## config.mk

```make
export PLATFORM = asap7
export DESIGN_NAME = control_slew
export DESIGN_NICKNAME = d
export VERILOG_FILES = /design/src/rtl/addatone_pkg.sv /design/src/rtl/slew_step.sv /design/src/rtl/control_slew.sv
export SDC_FILE = /design/constraint.sdc
export NUM_CORES = 1
export LEC_CHECK = 0
export ABC_AREA = 1
export BUFFER_PORTS_ARGS = -buffer_cell BUFx4_ASAP7_75t_R
export CELL_PAD_IN_SITES_DETAIL_PLACEMENT = 0
export CELL_PAD_IN_SITES_GLOBAL_PLACEMENT = 1
export CORE_MARGIN = 0.75
export CORE_UTILIZATION = 30
export CORNER = WC
export CTS_CLUSTER_SIZE = 20
export DETAILED_ROUTE_END_ITERATION = 10
export HOLD_SLACK_MARGIN = 6.0
export PLACE_DENSITY = 0.65
export SLEW_MARGIN = 5
export SYNTH_ARGS = -nofsm -noshare
export SYNTH_HDL_FRONTEND = slang
export SYNTH_HIERARCHICAL = 1
export SYNTH_MINIMUM_KEEP_SIZE = 0
export SYNTH_SLANG_ARGS = --single-unit
```

## constraint.sdc

```tcl
# times in ps, capacitances in fF
create_clock -name i_Clock -period 1480 [get_ports i_Clock]
set_clock_uncertainty 10 [all_clocks]
set_input_delay 74 -clock i_Clock [delete_from_list [all_inputs] [get_ports i_Clock]]
set_output_delay 74 -clock i_Clock [all_outputs]
set_load 1 [all_outputs]
```

## src/rtl/addatone_pkg.sv

```systemverilog
// Shared constants and types for the addatone control path.
// Holds the ADC word width, the default scaler width, the channel index map
// used by control_slew, the control FSM encoding and the harmonic-count clamp.
package addatone_pkg;

  localparam int unsigned ADC_W       = 16;
  localparam int unsigned DIV_BIT_DEF = 11;
  localparam int unsigned CH_W        = 3;

  // Channel index map, one channel per CH cycle
  localparam logic [CH_W-1:0] CH_FREQ    = 3'd0;
  localparam logic [CH_W-1:0] CH_HSCALE0 = 3'd1;
  localparam logic [CH_W-1:0] CH_INIT0   = 3'd2;
  localparam logic [CH_W-1:0] CH_HSCALE1 = 3'd3;
  localparam logic [CH_W-1:0] CH_INIT1   = 3'd4;
  localparam logic [CH_W-1:0] CH_FSCALE  = 3'd5;
  localparam logic [CH_W-1:0] CH_HCOUNT  = 3'd6;

  typedef enum logic [1:0] {
    ST_IDLE = 2'd0,
    ST_LOAD = 2'd1,
    ST_CH   = 2'd2,
    ST_DONE = 2'd3
  } state_t;

  // Harmonic count is never zero and never above the ceiling
  function automatic logic [7:0] clamp_hcount(input logic [7:0] raw, input logic [7:0] max_h);
    if (raw == 8'd0) begin
      return 8'd1;
    end else if (raw > max_h) begin
      return max_h;
    end else begin
      return raw;
    end
  endfunction

endpackage

```

## src/rtl/slew_step.sv

```systemverilog
// slew_step: one slew-rate-limited step from current toward target.
// Ports:
//   i_current  present value
//   i_target   value being approached
//   i_step     largest allowed change
//   o_next_c   combinational next value; lands on target when within one step,
//              otherwise moves exactly one step (never wraps, never overshoots)
module slew_step
  import addatone_pkg::*;
#(
  parameter int unsigned W = ADC_W
) (
  input  logic [W-1:0] i_current,
  input  logic [W-1:0] i_target,
  input  logic [W-1:0] i_step,
  output logic [W-1:0] o_next_c
);

  logic         up;
  logic [W-1:0] mag;

  // Stepping only when mag > step keeps current +/- step inside [0, 2^W)
  always_comb begin
    up  = (i_target >= i_current);
    mag = up ? (i_target - i_current) : (i_current - i_target);
    if (mag <= i_step) begin
      o_next_c = i_target;
    end else if (up) begin
      o_next_c = i_current + i_step;
    end else begin
      o_next_c = i_current - i_step;
    end
  end

endmodule

```

## src/rtl/control_slew.sv

```systemverilog
// control_slew: slew-rate limits the ADC control words feeding the synth core.
// A rising edge of i_Data_Received snapshots all seven ADC words (LOAD), then
// one channel per cycle is stepped toward its snapshot (CH0..CH6), then
// o_Update pulses for one cycle (DONE). Edges seen while busy collapse into a
// single pending pass that starts straight from DONE.
// Ports:
//   i_Clock, i_Reset_n           clock, async active-low reset
//   i_Data0..i_Data6             freq, hscale0, init0, hscale1, init1, freq offset, harmonic count
//   i_Data_Received              frame-complete level from the ADC receiver
//   o_Frequency, o_Freq_Scale    slewed 16-bit frequency and offset
//   o_Harmonic_Scale0/1          slewed scaler controls (DIV_BIT)
//   o_Scale_Initial0/1           slewed scaler initial values (DIV_BIT)
//   o_Harmonic_Count             clamped harmonic count
//   o_Update                     one-cycle pulse after a full pass
//   o_Busy                       high from LOAD through DONE
// Build option: CONTROL_SLEW_HYST_EN holds the frequency channel when the
// target is within 3 counts of the current value (ADC jitter suppression).
// DIV_BIT is assumed to be below 16.
module control_slew
  import addatone_pkg::*;
#(
  parameter int unsigned        DIV_BIT       = DIV_BIT_DEF,
  parameter logic [15:0]        FREQ_STEP     = 16'd64,
  parameter logic [DIV_BIT-1:0] SCALE_STEP    = 11'd16,
  parameter logic [7:0]         MAX_HARMONICS = 8'd100
) (
  input  logic               i_Clock,
  input  logic               i_Reset_n,
  input  logic [15:0]        i_Data0,
  input  logic [15:0]        i_Data1,
  input  logic [15:0]        i_Data2,
  input  logic [15:0]        i_Data3,
  input  logic [15:0]        i_Data4,
  input  logic [15:0]        i_Data5,
  input  logic [15:0]        i_Data6,
  input  logic               i_Data_Received,
  output logic [15:0]        o_Frequency,
  output logic [DIV_BIT-1:0] o_Harmonic_Scale0,
  output logic [DIV_BIT-1:0] o_Scale_Initial0,
  output logic [DIV_BIT-1:0] o_Harmonic_Scale1,
  output logic [DIV_BIT-1:0] o_Scale_Initial1,
  output logic [15:0]        o_Freq_Scale,
  output logic [7:0]         o_Harmonic_Count,
  output logic               o_Update,
  output logic               o_Busy
);

  state_t            state_q, state_d;
  logic [CH_W-1:0]   ch_q, ch_d;
  logic              pend_q, pend_d;
  logic              rcv_q, rcv_d;

  logic [15:0]        sh_freq_q, sh_freq_d;
  logic [DIV_BIT-1:0] sh_hs0_q, sh_hs0_d;
  logic [DIV_BIT-1:0] sh_init0_q, sh_init0_d;
  logic [DIV_BIT-1:0] sh_hs1_q, sh_hs1_d;
  logic [DIV_BIT-1:0] sh_init1_q, sh_init1_d;
  logic [15:0]        sh_fscale_q, sh_fscale_d;
  logic [7:0]         sh_hcount_q, sh_hcount_d;

  logic [15:0]        freq_q, freq_d;
  logic [DIV_BIT-1:0] hs0_q, hs0_d;
  logic [DIV_BIT-1:0] init0_q, init0_d;
  logic [DIV_BIT-1:0] hs1_q, hs1_d;
  logic [DIV_BIT-1:0] init1_q, init1_d;
  logic [15:0]        fscale_q, fscale_d;
  logic [7:0]         hcount_q, hcount_d;
  logic               update_q, update_d;
  logic               busy_q, busy_d;

  logic               data_edge_c;
  logic [ADC_W-1:0]   slew_cur, slew_tgt, slew_sz, slew_next;
  logic               hyst_hold;
  logic               adc_unused_c;

  // Only the low bits of the scaler and count words carry information
  assign adc_unused_c = ^{i_Data1[15:DIV_BIT], i_Data2[15:DIV_BIT], i_Data3[15:DIV_BIT],
                          i_Data4[15:DIV_BIT], i_Data6[15:8]};

  assign data_edge_c = i_Data_Received & ~rcv_q;

  // Operand mux for the single shared slew unit, selected by channel index
  always_comb begin
    slew_cur = freq_q;
    slew_tgt = sh_freq_q;
    slew_sz  = FREQ_STEP;
    case (ch_q)
      CH_HSCALE0: begin
        slew_cur = 16'(hs0_q);
        slew_tgt = 16'(sh_hs0_q);
        slew_sz  = 16'(SCALE_STEP);
      end
      CH_INIT0: begin
        slew_cur = 16'(init0_q);
        slew_tgt = 16'(sh_init0_q);
        slew_sz  = 16'(SCALE_STEP);
      end
      CH_HSCALE1: begin
        slew_cur = 16'(hs1_q);
        slew_tgt = 16'(sh_hs1_q);
        slew_sz  = 16'(SCALE_STEP);
      end
      CH_INIT1: begin
        slew_cur = 16'(init1_q);
        slew_tgt = 16'(sh_init1_q);
        slew_sz  = 16'(SCALE_STEP);
      end
      CH_FSCALE: begin
        slew_cur = fscale_q;
        slew_tgt = sh_fscale_q;
        slew_sz  = FREQ_STEP;
      end
      default: begin
        slew_cur = freq_q;
        slew_tgt = sh_freq_q;
        slew_sz  = FREQ_STEP;
      end
    endcase
  end

  slew_step #(.W(ADC_W)) u_slew_step (
    .i_current (slew_cur),
    .i_target  (slew_tgt),
    .i_step    (slew_sz),
    .o_next_c  (slew_next)
  );

`ifdef CONTROL_SLEW_HYST_EN
  logic [15:0] hyst_mag;

  // Small frequency targets are treated as ADC jitter and ignored
  always_comb begin
    hyst_mag  = (sh_freq_q >= freq_q) ? (sh_freq_q - freq_q) : (freq_q - sh_freq_q);
    hyst_hold = (hyst_mag < 16'd4);
  end
`else
  assign hyst_hold = 1'b0;
`endif

  // Next-state and next-output logic
  always_comb begin
    state_d     = state_q;
    ch_d        = ch_q;
    pend_d      = pend_q;
    rcv_d       = i_Data_Received;
    sh_freq_d   = sh_freq_q;
    sh_hs0_d    = sh_hs0_q;
    sh_init0_d  = sh_init0_q;
    sh_hs1_d    = sh_hs1_q;
    sh_init1_d  = sh_init1_q;
    sh_fscale_d = sh_fscale_q;
    sh_hcount_d = sh_hcount_q;
    freq_d      = freq_q;
    hs0_d       = hs0_q;
    init0_d     = init0_q;
    hs1_d       = hs1_q;
    init1_d     = init1_q;
    fscale_d    = fscale_q;
    hcount_d    = hcount_q;
    update_d    = 1'b0;

    case (state_q)
      ST_IDLE: begin
        if (data_edge_c) begin
          state_d = ST_LOAD;
        end
      end
      ST_LOAD: begin
        if (data_edge_c) begin
          pend_d = 1'b1;
        end
        sh_freq_d   = i_Data0;
        sh_hs0_d    = i_Data1[DIV_BIT-1:0];
        sh_init0_d  = i_Data2[DIV_BIT-1:0];
        sh_hs1_d    = i_Data3[DIV_BIT-1:0];
        sh_init1_d  = i_Data4[DIV_BIT-1:0];
        sh_fscale_d = i_Data5;
        sh_hcount_d = i_Data6[7:0];
        ch_d        = CH_FREQ;
        state_d     = ST_CH;
      end
      ST_CH: begin
        if (data_edge_c) begin
          pend_d = 1'b1;
        end
        case (ch_q)
          CH_FREQ:    freq_d   = hyst_hold ? freq_q : slew_next;
          CH_HSCALE0: hs0_d    = DIV_BIT'(slew_next);
          CH_INIT0:   init0_d  = DIV_BIT'(slew_next);
          CH_HSCALE1: hs1_d    = DIV_BIT'(slew_next);
          CH_INIT1:   init1_d  = DIV_BIT'(slew_next);
          CH_FSCALE:  fscale_d = slew_next;
          CH_HCOUNT:  hcount_d = clamp_hcount(sh_hcount_q, MAX_HARMONICS);
          default:    ;
        endcase
        if (ch_q == CH_HCOUNT) begin
          state_d  = ST_DONE;
          update_d = 1'b1;
        end else begin
          ch_d = ch_q + 3'd1;
        end
      end
      ST_DONE: begin
        // An edge landing on DONE counts as pending
        if (pend_q || data_edge_c) begin
          state_d = ST_LOAD;
          pend_d  = 1'b0;
        end else begin
          state_d = ST_IDLE;
        end
      end
      default: state_d = ST_IDLE;
    endcase

    busy_d = (state_d != ST_IDLE);
  end

  always_ff @(posedge i_Clock or negedge i_Reset_n) begin
    if (!i_Reset_n) begin
      state_q     <= ST_IDLE;
      ch_q        <= CH_FREQ;
      pend_q      <= 1'b0;
      rcv_q       <= 1'b0;
      sh_freq_q   <= 16'd0;
      sh_hs0_q    <= '0;
      sh_init0_q  <= '0;
      sh_hs1_q    <= '0;
      sh_init1_q  <= '0;
      sh_fscale_q <= 16'd0;
      sh_hcount_q <= 8'd0;
      freq_q      <= 16'd90;
      hs0_q       <= '0;
      init0_q     <= '0;
      hs1_q       <= '0;
      init1_q     <= '0;
      fscale_q    <= 16'd0;
      hcount_q    <= MAX_HARMONICS;
      update_q    <= 1'b0;
      busy_q      <= 1'b0;
    end else begin
      state_q     <= state_d;
      ch_q        <= ch_d;
      pend_q      <= pend_d;
      rcv_q       <= rcv_d;
      sh_freq_q   <= sh_freq_d;
      sh_hs0_q    <= sh_hs0_d;
      sh_init0_q  <= sh_init0_d;
      sh_hs1_q    <= sh_hs1_d;
      sh_init1_q  <= sh_init1_d;
      sh_fscale_q <= sh_fscale_d;
      sh_hcount_q <= sh_hcount_d;
      freq_q      <= freq_d;
      hs0_q       <= hs0_d;
      init0_q     <= init0_d;
      hs1_q       <= hs1_d;
      init1_q     <= init1_d;
      fscale_q    <= fscale_d;
      hcount_q    <= hcount_d;
      update_q    <= update_d;
      busy_q      <= busy_d;
    end
  end

  assign o_Frequency       = freq_q;
  assign o_Harmonic_Scale0 = hs0_q;
  assign o_Scale_Initial0  = init0_q;
  assign o_Harmonic_Scale1 = hs1_q;
  assign o_Scale_Initial1  = init1_q;
  assign o_Freq_Scale      = fscale_q;
  assign o_Harmonic_Count  = hcount_q;
  assign o_Update          = update_q;
  assign o_Busy            = busy_q;

endmodule

```

==> results.sh, run 1 <==
export IMPL_clockBufferDepth=2
export IMPL_core_area_um2=761
export IMPL_dr_pass1_iters=4
export IMPL_status="finished, final reports clean"
export IMPL_io_buffer_count=171
export IMPL_drive_gt1_share_pct=22.3
export IMPL_final_setup_tns_ps=0
export IMPL_setup_violations=0
export IMPL_die_h_um=29.2
export IMPL_dp_hpwl_um=4760
export IMPL_m2_length_um=2420
export IMPL_nets=2399
export IMPL_drcViolationCount=0
export IMPL_die_w_um=29.2
export IMPL_synth_distinct_cells=40
export IMPL_syn_area_per_cell_um2=0.124
export IMPL_grt_first_pass_wirelength_um=9030
export IMPL_slew_violations=0
export IMPL_critPathLaunchType="flip-flop"
export IMPL_worstPathRequired_ps=1551
export IMPL_ys_warn_count=33
export IMPL_synth_cells=1854
export IMPL_fill_cells=3816
export IMPL_rsz0062_at_grt="false"
export IMPL_cts_buffers=17
export IMPL_cts_tree="built"
export IMPL_worst_pin_slew_ps=280
export IMPL_clock_sinks=176
export IMPL_vias=17100
export IMPL_regArea_um2=66.7
export IMPL_relSlewSlack_pct=12.5
export IMPL_slowest_delay_ps=104
export IMPL_cts_max_level=4
export IMPL_m4_length_um=334
export IMPL_fp_dieArea_um2=853
export IMPL_grt_util_all_layers_pct=8.45
export IMPL_period_share_pct=94.1
export IMPL_grt_pass1_vias=15900
export IMPL_area_delta_synth_final_pct=18.7
export IMPL_grt_overflow=0
export IMPL_critical_path_arrival_ps=1464
export IMPL_path_class="reg -> reg"
export IMPL_io_pins=201
export IMPL_end_kind="flip-flop"
export IMPL_ant_nets=0
export IMPL_antenna_cells=0
export IMPL_insertion_delay_ps=123
export IMPL_hold_viol=0
export IMPL_cts_root_buf="BUFx8"
export IMPL_seq_area_frac_synth_pct=29.0
export IMPL_syn_cell_area_um2=230
export IMPL_drt_initial_drc_count=307
export IMPL_grt_max_degree=73
export IMPL_whs_ps=8.73
export IMPL_num_rows=102
export IMPL_async_reset_ff_share_pct=100
export IMPL_wl_per_cell_um=2.31
export IMPL_cp_slowest_cell="DFFASRHQNx1"
export IMPL_multi_input_area_um2=142
export IMPL_maxCapViolations=0
export IMPL_layout_common_cells="265 x INVx1, 252 x NAND2x1, 220 x NOR2x1"
export IMPL_critPathMaxFanout=26
export IMPL_routed_wl_um=5880
export IMPL_max_freq_mhz=718
export IMPL_min_path_type="in -> reg"
export IMPL_synth_seq_cells=176
export IMPL_start_util_pct=30.2
export IMPL_wl_m3_um=3020
export IMPL_cts_clk_slew_worst_paths_ps=22
export IMPL_gp_congestion=0.583
export IMPL_period_needed_ps=1393
export IMPL_vias_per_cell=6.70
export IMPL_ys_flop_type="DFFASRHQNx1"
export IMPL_final_common_cell="INVx1"
-- through the flow --
stage	worst slack (ps)	instance area [um^2]	utilization (%)	cells
finish	87.1	273	35.9	2550
CTS	39.5	272	35.8	2541
global route	14.7	273	35.9	2550
global placement	56.3	259	34.0	2435
detailed placement	45.6	259	34.0	2435
floorplan	285	240	-	2069
-- layout make-up --
| class | count | area share (%) |
|---|---|---|
| tap | 256 | 2.73 |
| timing repair buffer | 288 | 9.85 |
| inverter | 284 | 4.67 |
| clock buffer | 19 | 2.08 |
| sequential | 176 | 24.4 |
| multi-input combinational | 1297 | 51.9 |
| clock inverter | 13 | 0.907 |
| tie | 217 | 3.47 |
-- critical path, delay by kind of cell (launching register included) --
kind	cells	cell delay, ps
buffers and inverters	8	407
XOR/XNOR	1	58
AND/OR/NAND/NOR	9	335
adder cells (fa/ha/maj)	1	67
flip-flops	1	104
AO/OA/AOI/OAI	10	334
-- cells by family (layout without fill, tap and decap cells) --
| family | after synthesis | count (layout) | synth area share, % |
|---|---|---|---|
| AOI/OAI and AO/OA | 522 | 522 | 24.6 |
| other | 2 | 217 | 0.0380 |
| adders and majority gates | 5 | 5 | 0.380 |
| xor gates and xnor gates | 51 | 51 | 3.56 |
| and+or+nand+nor | 719 | 719 | 33.0 |
| DFF | 176 | 176 | 29.0 |
| buffers and inverters | 379 | 604 | 9.39 |
-- timing repair --
action | CTS | global route
endpoints found under the setup margin | 0 | 34
hold endpoints to repair | 146 | 5
setup buffers | 0 | 4
hold buffers | 74 | 5
-- final timing paths --
| kind | start | cells after the start | slack, ps | to |
|---|---|---|---|---|
| max in group asynchronous | i_Reset_n | 6 | 1133 | o_Freq_Scale[11]$_DFFE_PN0P_ |
| hold / removal | i_Data0[10] | 3 | 9 | sh_freq_q[10]$_DFFE_PN0P_ |
| min in group asynchronous | i_Reset_n | 4 | 13 | o_Frequency[4]$_DFFE_PN1P_ |
| setup / recovery | ch_q[2]$_DFFE_PN0P_ | 29 | 87 | o_Harmonic_Scale1[5]$_DFFE_PN0P_ |
| setup reg to reg | ch_q[2]$_DFFE_PN0P_ | 29 | 87 | o_Harmonic_Scale1[5]$_DFFE_PN0P_ |
| hold reg to reg | o_Frequency[13]$_DFFE_PN0P_ | 1 | 73 | o_Frequency[13]$_DFFE_PN0P_ |
-- layer usage --
layer	vias up	global-route usage [%]	share of wire, %
M4	128	1.38	5.7
M6	0	0	0
M2	9661	20.2	41
M7	-	0	0
M1	6548	-	-
M5	0	1.32	1.9
M3	746	17.9	51
-- cell usage after synthesis, types with 15 or more instances --
cell type / n / area [um^2]
AO21x1: 115 / 10.1
AOI21x1: 156 / 18.2
OA21x2: 67 / 6.84
NOR2x1: 220 / 19.2
XOR2x2: 35 / 5.61
AND3x1: 39 / 3.41
NOR3x1: 92 / 14.8
INVx2: 15 / 0.875
BUFx3: 17 / 1.49
AND2x2: 18 / 1.57
NOR2x2: 16 / 2.33
XNOR2x2: 15 / 2.41
INVx1: 266 / 11.6
OAI21x1: 178 / 20.8
NAND3x1: 56 / 8.98
NAND2x1: 252 / 22.0
BUFx2: 60 / 4.37
DFFASRHQNx1: 176 / 66.7
-- sequential cells by signal, indices dropped and copies added, names as in the netlist --
signal             count
sh_hs0_q              11
sh_hcount_q            8
o_Scale_Initial0      11
o_Harmonic_Scale1     11
o_Harmonic_Scale0     11
sh_init1_q            11
o_Busy                 1
o_Freq_Scale          16
state_q                2
o_Update               1
pend_q                 1
o_Frequency           16
o_Harmonic_Count       7
sh_fscale_q           16
sh_freq_q             16
ch_q                   3
sh_init0_q            11
sh_hs1_q              11
rcv_q                  1
o_Scale_Initial1      11
Power of run 1 is not shown: default switching activity piles up to over one toggle a cycle in this logic, so the estimate is an artifact.
==> inputs of run 2 (changes only) <==
Settings changed: CTS_BUF_LIST from default to BUFx4_ASAP7_75t_R.
==> results.sh, run 2 (same netlist as run 1, synthesis figures left out) <==
export IMPL_vias_per_cell=6.60
export IMPL_cts_buffers=17
export IMPL_worst_path_stages=29
export IMPL_critical_path_arrival_ps=1500
export IMPL_path_class="reg -> reg"
export IMPL_reg2reg_depth=29
export IMPL_cp_slowest_cell="DFFASRHQNx1"
export IMPL_drcViolationCount=0
export IMPL_placedCellCount=2435
export IMPL_num_rows=102
export IMPL_drive_gt1_share_pct=24.5
export IMPL_layout_common_cells="265 x INVx1, 252 x NAND2x1, 220 x NOR2x1"
export IMPL_post_place_ws_ps=45.6
export IMPL_min_path_type="in -> reg"
export IMPL_setup_violations=0
export IMPL_layout_setup_ws_ps=83.7
export IMPL_grt_pass1_vias=16300
export IMPL_critPathBufInv=8
export IMPL_instances_no_fill=2615
export IMPL_period_share_pct=94.3
export IMPL_grt_util_all_layers_pct=8.51
export IMPL_hold_viol=0
export IMPL_cts_clk_slew_worst_paths_ps=52
export IMPL_io_buffer_count=171
export IMPL_rsz0062_at_grt="false"
export IMPL_slew_violations=0
export IMPL_clockBufferDepth=2
export IMPL_grt_first_pass_wirelength_um=9130
export IMPL_relSlewSlack_pct=13.2
export IMPL_wl_per_cell_um=2.26
export IMPL_worst_pin_slew_ps=278
export IMPL_start_util_pct=30.2
export IMPL_die_h_um=29.2
export IMPL_grt_overflow=0
export IMPL_final_common_cell="INVx1"
export IMPL_slowest_delay_ps=113
export IMPL_grt_max_degree=74
export IMPL_routed_wl_um=5910
export IMPL_gp_congestion=0.583
export IMPL_drt_initial_drc_count=339
export IMPL_dr_pass1_iters=4
export IMPL_status="finished, final reports clean"
export IMPL_die_w_um=29.2
export IMPL_core_area_um2=761
export IMPL_path_delay_family="simple AND/OR/NAND/NOR gates"
export IMPL_worstHoldStart="i_Data0[12]"
export IMPL_whs_path_depth=4
export IMPL_vias=17200
export IMPL_area_delta_synth_final_pct=19.1
export IMPL_dp_hpwl_um=4760
export IMPL_end_kind="flip-flop"
export IMPL_cts_max_level=4
export IMPL_max_freq_mhz=716
export IMPL_io_pins=201
export IMPL_period_needed_ps=1396
export IMPL_cts_tree="built"
export IMPL_timing_rr_start="ch_q[2]$_DFFE_PN0P_"
export IMPL_critPathLaunchType="flip-flop"
export IMPL_fp_dieArea_um2=853
export IMPL_rrSetupSlack_ps=84
export IMPL_maxCapViolations=0
export IMPL_ant_nets=0
export IMPL_whs_ps=19.0
export IMPL_nets=2464
export IMPL_worstPathRequired_ps=1584
export IMPL_min_to="sh_freq_q[12]$_DFFE_PN0P_"
export IMPL_cts_root_buf="BUFx4"
export IMPL_clock_sinks=176
export IMPL_insertion_delay_ps=123
export IMPL_antenna_cells=0
export IMPL_r2r_end="o_Harmonic_Scale1[5]$_DFFE_PN0P_"
export IMPL_final_setup_tns_ps=0
export IMPL_critPathMaxFanout=26
run 2: cell types whose count changed in the layout (fill, tap and decap cells not counted), sizes merged:
cell,previous run,this run
INV,292,294
BUF,307,370
run 2: cell type report:
type	instances	area, um^2
fillers	3859	487
multi-input cells	1297	142
flip-flops and latches	176	66.7
repair buffers	353	31.7
inverters	284	12.8
tie cells	217	9.49
well taps	256	7.46
clock inverters	15	2.60
clock buffers	17	1.74
run 2: how the worst max path moves through the flow:
stage,startpoint,to
after floorplan,ch_q[1]$_DFFE_PN0P_,o_Scale_Initial0[5]$_DFFE_PN0P_
after global placement,ch_q[1]$_DFFE_PN0P_,o_Harmonic_Scale1[5]$_DFFE_PN0P_
after detailed placement,ch_q[1]$_DFFE_PN0P_,o_Harmonic_Scale1[5]$_DFFE_PN0P_
after CTS,ch_q[1]$_DFFE_PN0P_,o_Harmonic_Scale1[5]$_DFFE_PN0P_
after global routing,ch_q[2]$_DFFE_PN0P_,o_Harmonic_Scale1[5]$_DFFE_PN0P_
final,ch_q[2]$_DFFE_PN0P_,o_Harmonic_Scale1[5]$_DFFE_PN0P_
run 2: timing repair:
item	CTS	global route
endpoints found under the hold margin	163	1
endpoints found under the setup margin	0	42
setup buffers	0	4
hold buffers	143	1
run 2: stage by stage:
step	area (um^2)	utilization, %
2_1_floorplan	240	-
3_3_place_gp	259	34.0
3_5_place_dp	259	34.0
4_1_cts	274	35.9
5_1_grt	274	36.0
6_report	274	36.0
run 2: routing by layer:
metal	wire (um)	track usage (%)
M4	359	1.40
M3	3040	18.2
M6	0	0
M2	2410	20.2
M7	0	0
M5	107	1.27
run 2: worst reg2reg max path, delay by kind of cell, from the launching register on:
family,cells,stage delay [ps]
AOI/OAI and AO/OA,8,294
xor gates and xnor gates,1,60
adders and majority gates,1,67
buffers and inverters,8,407
DFF,1,113
and+or+nand+nor,11,440
Power of run 2 is left out for the same reason.
